--- config.mk ---
export PLATFORM = ihp-sg13g2
export DESIGN_NAME = ema_update_ctrl
export DESIGN_NICKNAME = d
export VERILOG_FILES = /design/src/rtl/ema_update_ctrl.sv
export SDC_FILE = /design/constraint.sdc
export NUM_CORES = 1
export LEC_CHECK = 0
export BUFFER_PORTS_ARGS = -buffer_cell sg13g2_buf_2
export CAP_MARGIN = 30
export CORE_UTILIZATION = 56
export CTS_CLUSTER_DIAMETER = 100
export DETAILED_ROUTE_END_ITERATION = 10
export HOLD_SLACK_MARGIN = 0.15
export PLACE_DENSITY = 0.93
export SLEW_MARGIN = 25
export SYNTH_ARGS = -nofsm -noshare
export SYNTH_HDL_FRONTEND = slang
export SYNTH_SLANG_ARGS = --single-unit
export TNS_END_PERCENT = 50
--- constraint.sdc ---
create_clock -name clk -period 2.5 [get_ports clk]
set_input_delay 0.125 -clock clk [delete_from_list [all_inputs] [get_ports clk]]
set_output_delay 0.125 -clock clk [all_outputs]
set_load 0.05 [all_outputs]
--- src/rtl/ema_update_ctrl.sv ---
// Sequential EMA update controller: y <= y + alpha*(x - y), using an external
// shift-add multiplier driven through a start/finish handshake.
module ema_update_ctrl #(
    parameter int WIDTH = 16
) (
    input  logic                    clk,
    input  logic                    rst_n,
    input  logic                    clear,
    input  logic                    sample_valid,
    output logic                    sample_ready,
    input  logic signed [WIDTH-1:0] sample_in,
    input  logic        [WIDTH-1:0] alpha,
    output logic                    ema_valid,
    output logic signed [WIDTH-1:0] ema_out,
    output logic                    primed,
    output logic                    ema_multshiftadd_start,
    output logic signed [WIDTH-1:0] ema_multshiftadd_multiplicand,
    output logic        [WIDTH-1:0] ema_multshiftadd_multiplier,
    input  logic                    multshiftadd_ema_finish,
    input  logic signed [WIDTH-1:0] multshiftadd_ema_product
);

    // state | meaning
    // IDLE  | ready for a sample; applies pending clear
    // SUB   | saturated x - y into the multiplicand register
    // REQ   | one-cycle multiply start
    // WAIT  | hold operands until the multiplier finishes
    // ACC   | y <= sat(y + product)
    // OUT   | one-cycle ema_valid
    typedef enum logic [2:0] {IDLE, SUB, REQ, WAIT, ACC, OUT} state_t;

    state_t state, state_nxt;

    logic signed [WIDTH-1:0] y;
    logic signed [WIDTH-1:0] x_r;
    logic signed [WIDTH-1:0] diff_r;
    logic signed [WIDTH-1:0] prod_r;
    logic        [WIDTH-1:0] alpha_r;
    logic                    primed_r;
    logic                    clear_pend;

    logic                    accept;
    logic                    clr_now;
    logic                    eff_primed;
    logic        [WIDTH:0]   diff_ext;
    logic        [WIDTH:0]   sum_ext;

    localparam logic [WIDTH-1:0] SAT_MAX = {1'b0, {(WIDTH-1){1'b1}}};
    localparam logic [WIDTH-1:0] SAT_MIN = {1'b1, {(WIDTH-1){1'b0}}};

    // Overflow out of WIDTH bits shows up as the two top bits disagreeing.
    function automatic logic [WIDTH-1:0] sat(input logic [WIDTH:0] v);
        if (v[WIDTH] != v[WIDTH-1])
            return v[WIDTH] ? SAT_MIN : SAT_MAX;
        else
            return v[WIDTH-1:0];
    endfunction

    assign accept     = sample_valid && (state == IDLE);
    assign clr_now    = clear || clear_pend;
    assign eff_primed = primed_r && !clr_now;
    assign diff_ext   = {x_r[WIDTH-1], x_r} - {y[WIDTH-1], y};
    assign sum_ext    = {y[WIDTH-1], y} + {prod_r[WIDTH-1], prod_r};

    always_comb begin
        state_nxt = state;
        case (state)
            IDLE: if (accept) state_nxt = eff_primed ? SUB : OUT;
            SUB:  state_nxt = REQ;
            REQ:  state_nxt = WAIT;
            WAIT: if (multshiftadd_ema_finish) state_nxt = ACC;
            ACC:  state_nxt = OUT;
            OUT:  state_nxt = IDLE;
            default: state_nxt = IDLE;
        endcase
    end

    always_ff @(posedge clk or negedge rst_n) begin
        if (!rst_n) begin
            state      <= IDLE;
            y          <= '0;
            x_r        <= '0;
            diff_r     <= '0;
            prod_r     <= '0;
            alpha_r    <= '0;
            primed_r   <= 1'b0;
            clear_pend <= 1'b0;
        end else begin
            state <= state_nxt;
            case (state)
                IDLE: begin
                    if (clr_now) begin
                        primed_r   <= 1'b0;
                        clear_pend <= 1'b0;
                    end
                    if (accept) begin
                        if (!eff_primed) begin
                            y        <= sample_in;
                            primed_r <= 1'b1;
                        end else begin
                            x_r     <= sample_in;
                            alpha_r <= alpha;
                        end
                    end
                end
                SUB:  diff_r <= sat(diff_ext);
                WAIT: if (multshiftadd_ema_finish) prod_r <= multshiftadd_ema_product;
                ACC:  y <= sat(sum_ext);
                default: ;
            endcase
            // A clear seen mid-update is deferred so the update still completes.
            if (state != IDLE && clear)
                clear_pend <= 1'b1;
        end
    end

    assign sample_ready                  = (state == IDLE);
    assign ema_valid                     = (state == OUT);
    assign ema_multshiftadd_start        = (state == REQ);
    assign ema_multshiftadd_multiplicand = diff_r;
    assign ema_multshiftadd_multiplier   = alpha_r;
    assign ema_out                       = y;
    assign primed                        = primed_r;

endmodule

Word-level counts from Yosys, hierarchy flattened
Cells that the tools add are included.
{ "totals": {"reg_bits": 85, "input_bits": 53, "out_inout_bits": 52, "elab_cells": 52} }
{ "op_classes": {"addsub": 2, "n_eq_ne": 10, "muxes": 17, "n_reduce_logical": 15} }
{ "ops": {"columns": ["operator", "count"], "rows": [
  ["$mux W16", 6],
  ["$pmux W16 S2", 1],
  ["$add A16 B16 Y17", 1],
  ["$sub A16 B16 Y17", 1],
  ["$pmux W3 S5", 1],
  ["$mux W3", 3],
  ["$eq A3 B2 Y1 const B", 2],
  ["$eq A3 B3 Y1 const B", 2],
  ["$mux W1", 6],
  ["$reduce_and A2 Y1", 3],
  ["$reduce_and A3 Y1", 2],
  ["$reduce_bool A2 Y1", 3],
  ["$ne A2 B2 Y1 const B", 2],
  ["$eq A3 B1 Y1 const B", 1],
  ["$logic_and A1 B1 Y1", 3],
  ["$logic_not A3 Y1", 1],
  ["$reduce_bool A3 Y1", 1],
  ["$ne A1 B1 Y1", 2],
  ["$ne A2 B1 Y1 const B", 1],
  ["$logic_not A1 Y1", 1],
  ["$logic_or A1 B1 Y1", 1]
]} }

Longest topological paths before layout
Gate-level depths: netlist of run 1.
{ "logic_depth": {"depth_word": 6, "depth_mapped": 15, "mapped_depth_nobuf": 11} }

Worst setup path after synthesis of run 1
OpenSTA, ideal clock, no wires.
{ "synth_timing": {"path_kind": "reg2reg", "startpoint": "register y[0] (netlist: ema_out[0])", "endpoint": "register diff_r[10] (netlist: ema_multshiftadd_multiplicand[10])", "setup_ns": 0.128, "t_arrival_ns": 1.937, "required_ns": 2.372, "setup_slack_ns": 0.435, "path_stages_with_launch": 15, "path_buffers": 3, "synth_period_minus_slack_ns": 2.065, "path_cell_list": "dfrbpq_1 > buf_8 > nor2b_2 > a221oi_1 > a21o_1 > a221oi_1 > o21ai_1 > buf_4 > a221oi_1 > o21ai_1 > a21oi_2 > nor2_1 > nor2_2 > buf_8 > a22oi_1"} }
{ "synth_between": {"elab_chain_cells": 3, "elab_cells_between_ends": 4, "cone_classes": "add/sub (1); eq/ne (1); mux (2)"} }
{ "synth_rtl": {"columns": ["element", "line", "text"], "rows": [
  ["from (decl)", "34", "logic signed [WIDTH-1:0] y;"],
  ["from (signal assigned)", "98", "y <= sample_in;"],
  ["from (signal assigned)", "108", "ACC: y <= sat(sum_ext);"],
  ["$sub A16 B16 Y17 *", "62", "assign diff_ext = {x_r[WIDTH-1], x_r} - {y[WIDTH-1], y};"],
  ["$mux W16 or $ne A1 B1 Y1 (tied branches)", "54, 53", null],
  ["$mux W16 *", "53", "if (v[WIDTH] != v[WIDTH-1])"],
  ["to (signal assigned)", "106", "SUB: diff_r <= sat(diff_ext);"],
  ["to (decl)", "36", "logic signed [WIDTH-1:0] diff_r;"]
]} }
Every way passes the cells marked *; elsewhere a longest branch is shown, timed or not.
A chain may end at the register's enable or synchronous reset.

Worst setup path in the final report of run 1
{ "layout_timing": {"startpoint": "register y[0] (netlist: ema_out[0])", "endpoint": "register diff_r[4] (netlist: ema_multshiftadd_multiplicand[4])"} }
Same word-level chain as after synthesis.

==> results.md, run 1 <==
- Status: finished with violations
- Failing checks: fanout limit
- Hold Path Class: flop to flop
- CP cell instances: nor2b_2 -> a221oi_1 -> a21o_1 -> a221oi_1 -> o21ai_1 -> a221oi_1 -> o21ai_1 -> a21oi_2 -> nor2_1 -> nor2_2 -> buf_1 -> a22oi_1
- Grt ovf: 0
- Pwr Density: 667 nW/um^2
- Num CTS Buffers: 17
- Fmax: 0.441 GHz
- Worst Path Arrival: 2.48 ns
- Antenna diode count: 0
- Final Hold Vio Count: 0
- Clock-pin slew on the worst setup and hold paths: 0.04 ns
- Top delay family on crit path: compound AO/OA/AOI/OAI gates
- Comb pwr share: 46.0%
- CTS Sinks: 85
- Setup bufs post-CTS: 0
- WP buf/inv: 1
- Yosys warnings: 1
- Reg2reg start: ema_out[0]
- Die Area: 26000 sq um
- Register-to-register setup slack: 0.23 ns
- CTS max path bufs: 2
- Post-Syn Area: 8910 sq um
- Height of the die: 161 um
- Initial Util: 58.5%
- Overall Global Routing Usage: 10.3%
- Min Tclk post-route: 2.27 ns
- Worst skew pair latency: 0.34 ns
- First drt pass iteration count: 5
- Commonest non-fill, non-tap cell in the layout: buf_2
- Register bit total from synthesis: 85
- Placer Congestion: 0.524
- First-pass GRT wire length: 30800 um
- Hold path start: ema_multshiftadd_multiplicand[1]
- Int Pwr: 4530 uW
- Port Buffers: 104
- Reg-to-reg critical path endpoint: ema_multshiftadd_multiplicand[4]
- Via Count: 4579
- WL Metal2: 10300 um
- Initial DRC count: 400
- Sequential fraction of design power: 42.1%
- Worst setup margin: 0.232 ns
- Max-slew headroom: 75.8%
- Worst Path Required: 2.71 ns
- Setup CP Type: flop to flop
- Metal3 WL post-DR: 8040 um
- Hold buffers post-CTS: 54
- Critical Path Start Type: flop
- Switch Pwr: 2830 uW
- Clock share of power: 11.9%
- Syn_nets: 598
- Final wirelength: 19600 um
- Slowest CP cell: a221oi_1
- Unrepaired setup endpoints after global routing: no
- H-tree Lvls: 4
- Average size of a mapped cell: 16.3 sq um
- Synthesized instance count: 545
- Yosys cell types: 31
- R2R depth: 12
- Worst Skew: 0.00984 ns
- Metal4 wire length: 1240 um
- Fill cells: 620
- Die X: 161 um
- # rows: 32
- Total power: 7360 uW
- Clk Tree Root Cell: buf_4
- Post-route ant nets: 0
- Most frequent cells in the layout: buf_2, dfrbpq_1, dlygate4sd3_1, a21oi_1, nand2_1
- Final-stage net count: 772
- Register area share after synthesis: 46.8%
- Drt wl/cell: 27.0 um
- Max Fanout on Critical Path: 8
- DP Worst Slack: 0.270 ns
- Least-Margin Pin Slew: 0.607 ns
- Number of global-route vias before repair: 4470
- CP endpoint kind: flop
- Syn-to-layout area delta: 24.1%
- Cells on Worst Hold Path: 2
- Hpwl dp: 14400 um
- Hold endpoint: ema_multshiftadd_multiplicand[1]
- Via/cell ratio: 6.29
- Leak: 0.357 uW
- Tap Cells: 0
- Max-Cap Viols: 0
- Worst vdd ir: 0.00757 V
- Core area: 15200 sq um
- Initial antenna violation count: 0
- Setup tns final: 0 ns
- DRC Markers: 0
- Largest net degree at the start of global routing: 17
- I/O Pins: 105
- Post-cts sizing count: 0
- Crit path top cell by count: a221oi_1
- Final worst-path cycle share: 90.7%
- Final number of setup-violating endpoints: 0
- Max-fanout violation count: 1
- Fin. max-slew vios: 0
- Fraction of power spent switching nets: 38.5%
- Fraction of layout cells with a size suffix above 1: 17.3%
- CTS tree: done
- CP peak stage delay: 0.27 ns
Yosys cell counts (all sizes together):
cell type / n / area share, %
a21o: 8 / 1.1
a21oi: 54 / 5.6
a221oi: 5 / 0.82
a22oi: 21 / 2.6
and2: 10 / 1.0
and3: 2 / 0.29
buf: 42 / 4.7
dfrbpq: 85 / 47
inv: 34 / 2.1
mux2: 47 / 9.6
nand2: 50 / 4.1
nand2b: 19 / 1.9
nand3: 10 / 1.0
nand3b: 1 / 0.14
nand4: 1 / 0.12
nor2: 33 / 2.7
nor2b: 19 / 2.0
nor3: 6 / 0.61
nor4: 1 / 0.12
o21ai: 45 / 4.6
or2: 6 / 0.61
or3: 1 / 0.14
xnor2: 34 / 5.5
xor2: 11 / 1.8
worst max-delay path by stage:
stage	depth (start not counted)	end	slack, ns	from
after floorplan	14	ema_multshiftadd_multiplicand[10]	0.43	ema_out[0]
after global placement	12	ema_multshiftadd_multiplicand[3]	0.36	ema_out[0]
after detailed placement	12	ema_multshiftadd_multiplicand[4]	0.27	ema_out[0]
after CTS	12	ema_multshiftadd_multiplicand[4]	0.26	ema_out[0]
after global routing	12	ema_multshiftadd_multiplicand[4]	0.02	ema_out[0]
final	12	ema_multshiftadd_multiplicand[4]	0.23	ema_out[0]
layout make-up:
cell class                      count  area, sq um  area share, %
Sequential cell                    85         4160           37.7
Multi-Input combinational cell    384         4140           37.5
Timing Repair Buffer              197         2110           19.1
Clock buffer                       17          392           3.55
Inverter                           34          185           1.68
Clock inverter                     11         59.9          0.542
logic make-up after synthesis:
| logic type | after synthesis | synth area share (%) |
|---|---|---|
| buffers and inverters | 76 | 6.77 |
| multiplexers | 47 | 9.58 |
| AND/OR/NAND/NOR | 159 | 14.8 |
| AO/OA/AOI/OAI | 133 | 14.7 |
| XOR/XNOR | 45 | 7.34 |
| flip-flops | 85 | 46.8 |
registers in the layout (all words and copies together) (netlist names):
signal                         cells
ema_multshiftadd_multiplicand     16
ema_multshiftadd_multiplier       16
ema_out                           16
prod_r                            16
x_r                               16
state                              3
clear_pend                         1
primed                             1
power groups by stage:
| stage | Combinational (uW) | Clock, uW | Sequential, uW |
|---|---|---|---|
| 5_1_grt | 3670 | 941 | 3160 |
| 6_report | 3390 | 876 | 3100 |
| 3_5_place_dp | 3240 | 0 | 3100 |
| 2_1_floorplan | 2200 | 0 | 3430 |
| 3_3_place_gp | 3130 | 0 | 3060 |
| 4_1_cts | 3340 | 872 | 3090 |
stage by stage:
step	util, %	instances	hold WS (ns)	instance area [sq um]
after CTS	72.6	728	0.303	11000
after global placement	63.9	646	0.283	9710
after floorplan	-	545	0.208	8910
after detailed placement	63.9	646	0.290	9710
after global routing	72.6	728	0.314	11000
final	72.6	728	0.301	11000
tightest hold or removal path: stages (launching register included):
cell and delay [ns]:
dfrbpq_1 0.18, inv_1 0.04, a22oi_1 0.05
routing by layer:
layer	GRT usage [%]	part of all wire [%]
Metal2	27.3	53
Metal3	14.8	41
Metal4	0.644	6.3
Metal5	0	0
Power figures use the tool's default switching activity.
==> inputs of run 2 (changes only) <==
RECOVER_POWER = 100   (was default)
SLEW_MARGIN = default   (was 25)
==> results.md, run 2 (same netlist as run 1, synthesis figures left out) <==
- Status: finished with violations
- Clk Tree Root Cell: buf_4
- CTS Sinks: 85
- DRC Markers: 0
- Hold Path Class: flop to flop
- DP Worst Slack: 0.270 ns
- Worst Path Arrival: 2.48 ns
- Initial DRC count: 375
- Setup bufs post-CTS: 0
- Multi-input logic area: 4130 sq um
- # rows: 32
- Pwr Density: 664 nW/um^2
- Worst Skew: 0.0108 ns
- Fill cells: 655
- Setup tns final: 0 ns
- Min Tclk post-route: 2.27 ns
- Worst Path Required: 2.71 ns
- Hold buffers post-CTS: 54
- Critical Path Start Type: flop
- Worst vdd ir: 0.00819 V
- Worst skew pair latency: 0.34 ns
- Final number of setup-violating endpoints: 0
- Failing checks: fanout limit
- Final Hold Vio Count: 0
- Placer Congestion: 0.524
- Commonest non-fill, non-tap cell in the layout: buf_1
- Post-route ant nets: 0
- Unrepaired setup endpoints after global routing: no
- Number of global-route vias before repair: 4470
- Worst setup margin: 0.230 ns
- Grt ovf: 0
- I/O Pins: 105
- CP endpoint kind: flop
- Max Fanout on Critical Path: 8
- WL Metal2: 10400 um
- Clock-pin slew on the worst setup and hold paths: 0.04 ns
- Final wirelength: 19600 um
- Initial Util: 58.5%
- Final worst-path cycle share: 90.8%
- CTS tree: done
- Die X: 161 um
- Post-cts sizing count: 0
- Drt wl/cell: 26.9 um
- Core area: 15200 sq um
- Final-stage net count: 772
- Max-fanout violation count: 1
- Fmax: 0.441 GHz
- H-tree Lvls: 4
- Max-slew headroom: 75.4%
- Most frequent cells in the layout: buf_1, dfrbpq_1, dlygate4sd3_1, a21oi_1, buf_2
- Num CTS Buffers: 17
- CTS max path bufs: 2
- Die Area: 26000 sq um
- First-pass GRT wire length: 30800 um
- Via/cell ratio: 6.23
- Metal4 wire length: 1180 um
- First drt pass iteration count: 4
- Tap Cells: 0
- Max-Cap Viols: 0
- Metal3 WL post-DR: 7990 um
- Via Count: 4538
- Syn-to-layout area delta: 22.9%
- Hpwl dp: 14400 um
- Overall Global Routing Usage: 10.3%
- Antenna diode count: 0
- Port Buffers: 104
- Least-Margin Pin Slew: 0.617 ns
- Largest net degree at the start of global routing: 17
- Fin. max-slew vios: 0
- Height of the die: 161 um
- Reg area: 4160 sq um
- Setup CP Type: flop to flop
- Leak: 0.354 uW
- Fraction of layout cells with a size suffix above 1: 9.89%
- Initial antenna violation count: 0
==> run 2: cell count changes in the layout (fill, tap and decap cells not counted) <==
cell	before	now
buf_1	39	92
buf_2	104	51
a21oi_1	52	53
a21oi_2	2	1
==> run 2: power breakdown <==
part / switching, uW / internal, uW / total [uW]
logic: 2010 / 1290 / 3300
registers: 428 / 2670 / 3100
clock network: 381 / 496 / 877
total: 2820 / 4450 / 7270
==> run 2: final timing paths <==
kind                                                     to                        startpoint  depth (start not counted)  slack (ns)
max                        ema_multshiftadd_multiplicand[4]                        ema_out[0]                         12        0.23
min                        ema_multshiftadd_multiplicand[3]  ema_multshiftadd_multiplicand[3]                          2        0.30
max reg2reg                ema_multshiftadd_multiplicand[4]                        ema_out[0]                         12        0.23
min reg2reg                ema_multshiftadd_multiplicand[3]  ema_multshiftadd_multiplicand[3]                          2        0.30
max in group asynchronous    ema_multshiftadd_multiplier[9]                             rst_n                          5        1.19
min in group asynchronous                       ema_out[11]                             rst_n                          2        0.47
==> run 2: worst max-delay path: stages, from the launching register on <==
cell	delay, ns
dfrbpq_1	0.26
nor2b_2	0.19
a221oi_1	0.09
a21o_1	0.15
a221oi_1	0.22
o21ai_1	0.23
a221oi_1	0.27
o21ai_1	0.13
a21oi_2	0.12
nor2_1	0.07
nor2_2	0.14
buf_1	0.19
a22oi_1	0.09
==> run 2: metal layers <==
layer / up-vias / GRT usage, % / share of wire [%]
Metal5: - / 0 / 0
Metal4: 0 / 0.644 / 6.0
Metal3: 211 / 14.8 / 41
Metal2: 2076 / 27.3 / 53
Metal1: 2251 / - / -
==> run 2: layout make-up <==
type                            count  share of cell area [%]
Multi-Input combinational cell    384                    37.8
Clock inverter                     11                   0.547
Timing Repair Buffer              197                    18.4
Inverter                           34                    1.69
Clock buffer                       17                    3.58
Sequential cell                    85                    38.0
==> run 2: through the flow <==
stage	cells	hold WS, ns	utilization (%)	cell area, sq um	total power (uW)
2_1_floorplan	545	0.208	-	8910	5630
3_3_place_gp	646	0.283	63.9	9710	6190
3_5_place_dp	646	0.290	63.9	9710	6340
4_1_cts	728	0.303	72.6	11000	7300
5_1_grt	728	0.309	72.0	10900	7690
6_report	728	0.299	72.0	10900	7270
==> inputs of run 3 (changes only) <==
clock period = 2.2 ns   (was 2.5 ns; I/O delays follow)
==> results.md, run 3 (same netlist as run 1, synthesis figures left out) <==
- CTS max path bufs: 2
- Max-slew headroom: 84.0%
- CP peak stage delay: 0.26 ns
- Placed Instances: 647
- Hold path start: ema_multshiftadd_multiplicand[3]
- Num CTS Buffers: 17
- Max Fanout on Critical Path: 8
- Final-stage net count: 780
- Hold Path Class: flop to flop
- Final number of setup-violating endpoints: 0
- Cells on Worst Hold Path: 2
- CP endpoint kind: flop
- Reg-to-reg critical path endpoint: ema_multshiftadd_multiplicand[0]
- Tap Cells: 0
- Drt wl/cell: 27.4 um
- Clock-pin slew on the worst setup and hold paths: 0.04 ns
- Slowest CP cell: a221oi_1
- Initial antenna violation count: 0
- First drt pass iteration count: 5
- Die Area: 26000 sq um
- Core area: 15200 sq um
- Metal4 global-route usage: 0.592%
- Via/cell ratio: 6.28
- Commonest non-fill, non-tap cell in the layout: buf_1
- Final worst-path cycle share: 92.0%
- Failing checks: fanout limit
- Clk Tree Root Cell: buf_4
- Worst skew pair latency: 0.34 ns
- Status: finished with violations
- Leak: 0.347 uW
- Pwr Density: 760 nW/um^2
- CTS Sinks: 85
- Least-Margin Pin Slew: 0.402 ns
- Fin. max-slew vios: 0
- Hpwl dp: 14400 um
- Placer Congestion: 0.525
- Final Hold Vio Count: 0
- I/O Pins: 105
- Final core occ: 72.6%
- R2R depth: 12
- Fmax: 0.494 GHz
- Worst Path Required: 2.41 ns
- Number of global-route vias before repair: 4461
- Initial DRC count: 377
- DP Worst Slack: 0.0677 ns
- Hold endpoint: ema_multshiftadd_multiplicand[3]
- Setup CP Type: flop to flop
- GRT busiest layer: Metal2
- Final cell count without fillers: 736
- Worst setup margin: 0.176 ns
- Max-fanout violation count: 1
- Post-route ant nets: 0
- Antenna diode count: 0
- Hold_ws: 0.297 ns
- Critical Path Start Type: flop
- Metal2 usage: 28.6%
- Via Count: 4625
- Max-Cap Viols: 0
- WP buf/inv: 1
- Top delay family on crit path: compound AO/OA/AOI/OAI gates
- Worst Skew: 0.00901 ns
- Most frequent cells in the layout: buf_1, dfrbpq_1, buf_2, dlygate4sd3_1, a21oi_1
- Final wirelength: 20200 um
- Overall Global Routing Usage: 10.4%
- H-tree Lvls: 4
- Syn-to-layout area delta: 24.0%
- First-pass GRT wire length: 30800 um
- Largest net degree at the start of global routing: 17
- CP cell instances: nor2b_2 -> a221oi_1 -> a21o_1 -> a221oi_1 -> o21ai_1 -> a221oi_1 -> o21ai_1 -> a21oi_2 -> nand2_2 -> buf_2 -> o21ai_1 -> a22oi_1
- Grt Metal3 use: 14.2%
- Grt ovf: 0
- DRC Markers: 0
- CTS tree: done
- Min Tclk post-route: 2.02 ns
- Initial Util: 58.5%
- Port Buffers: 104
- Fraction of layout cells with a size suffix above 1: 11.1%
- Reg2reg start: ema_out[0]
- Register-to-register setup slack: 0.18 ns
- Worst vdd ir: 0.00995 V
- # rows: 32
- Die X: 161 um
- Height of the die: 161 um
- Worst Path Arrival: 2.23 ns
[run 3: per-stage QoR]
stage               TNS [ns]  instance area, sq um  total power, uW
floorplan                  0                  8910             6400
global placement           0                  9740             7050
detailed placement         0                  9740             7250
CTS                        0                 11100             8350
global route         -0.0184                 11000             8860
finish                     0                 11000             8400
[run 3: area by class of cell]
cell class	count	area (sq um)
fill	670	4170
sequential	85	4170
multi-input combinational	384	4150
timing repair buffer	205	2090
clock buffer	17	392
inverter	34	185
clock inverter	11	59.9
[run 3: routing by layer]
metal	vias up	wire length (um)
Metal1	2272	-
Metal2	2141	10900
Metal3	210	7880
Metal4	2	1330
Metal5	-	22
[run 3: what timing repair did]
action	4_1_cts	5_1_grt
resized for setup	0	6
hold endpoints to repair	73	0
setup buffers	0	6
setup endpoints to repair	0	23
hold buffers	55	0
[run 3: worst register-to-register path, stage delays in order, from the launching register on]
cell	delay, ns
dfrbpq_2	0.23
nor2b_2	0.17
a221oi_1	0.10
a21o_1	0.15
a221oi_1	0.20
o21ai_1	0.14
a221oi_1	0.26
o21ai_1	0.13
a21oi_2	0.12
nand2_2	0.13
buf_2	0.15
o21ai_1	0.05
a22oi_1	0.08
[run 3: worst max-delay path by stage]
| stage | start | endpoint | cells past startpoint |
|---|---|---|---|
| 3_3_place_gp | ema_out[1] | ema_out[10] | 12 |
| 3_5_place_dp | ema_out[0] | ema_out[11] | 12 |
| 5_1_grt | ema_out[1] | ema_out[3] | 12 |
| 2_1_floorplan | ema_out[0] | ema_multshiftadd_multiplicand[10] | 14 |
| 6_report | ema_out[0] | ema_multshiftadd_multiplicand[0] | 12 |
| 4_1_cts | ema_out[0] | ema_out[10] | 12 |
[run 3: power breakdown]
part | internal [uW] | switching, uW
clock network | 564 | 425
registers | 3030 | 498
logic | 1510 | 2370
total | 5110 | 3290
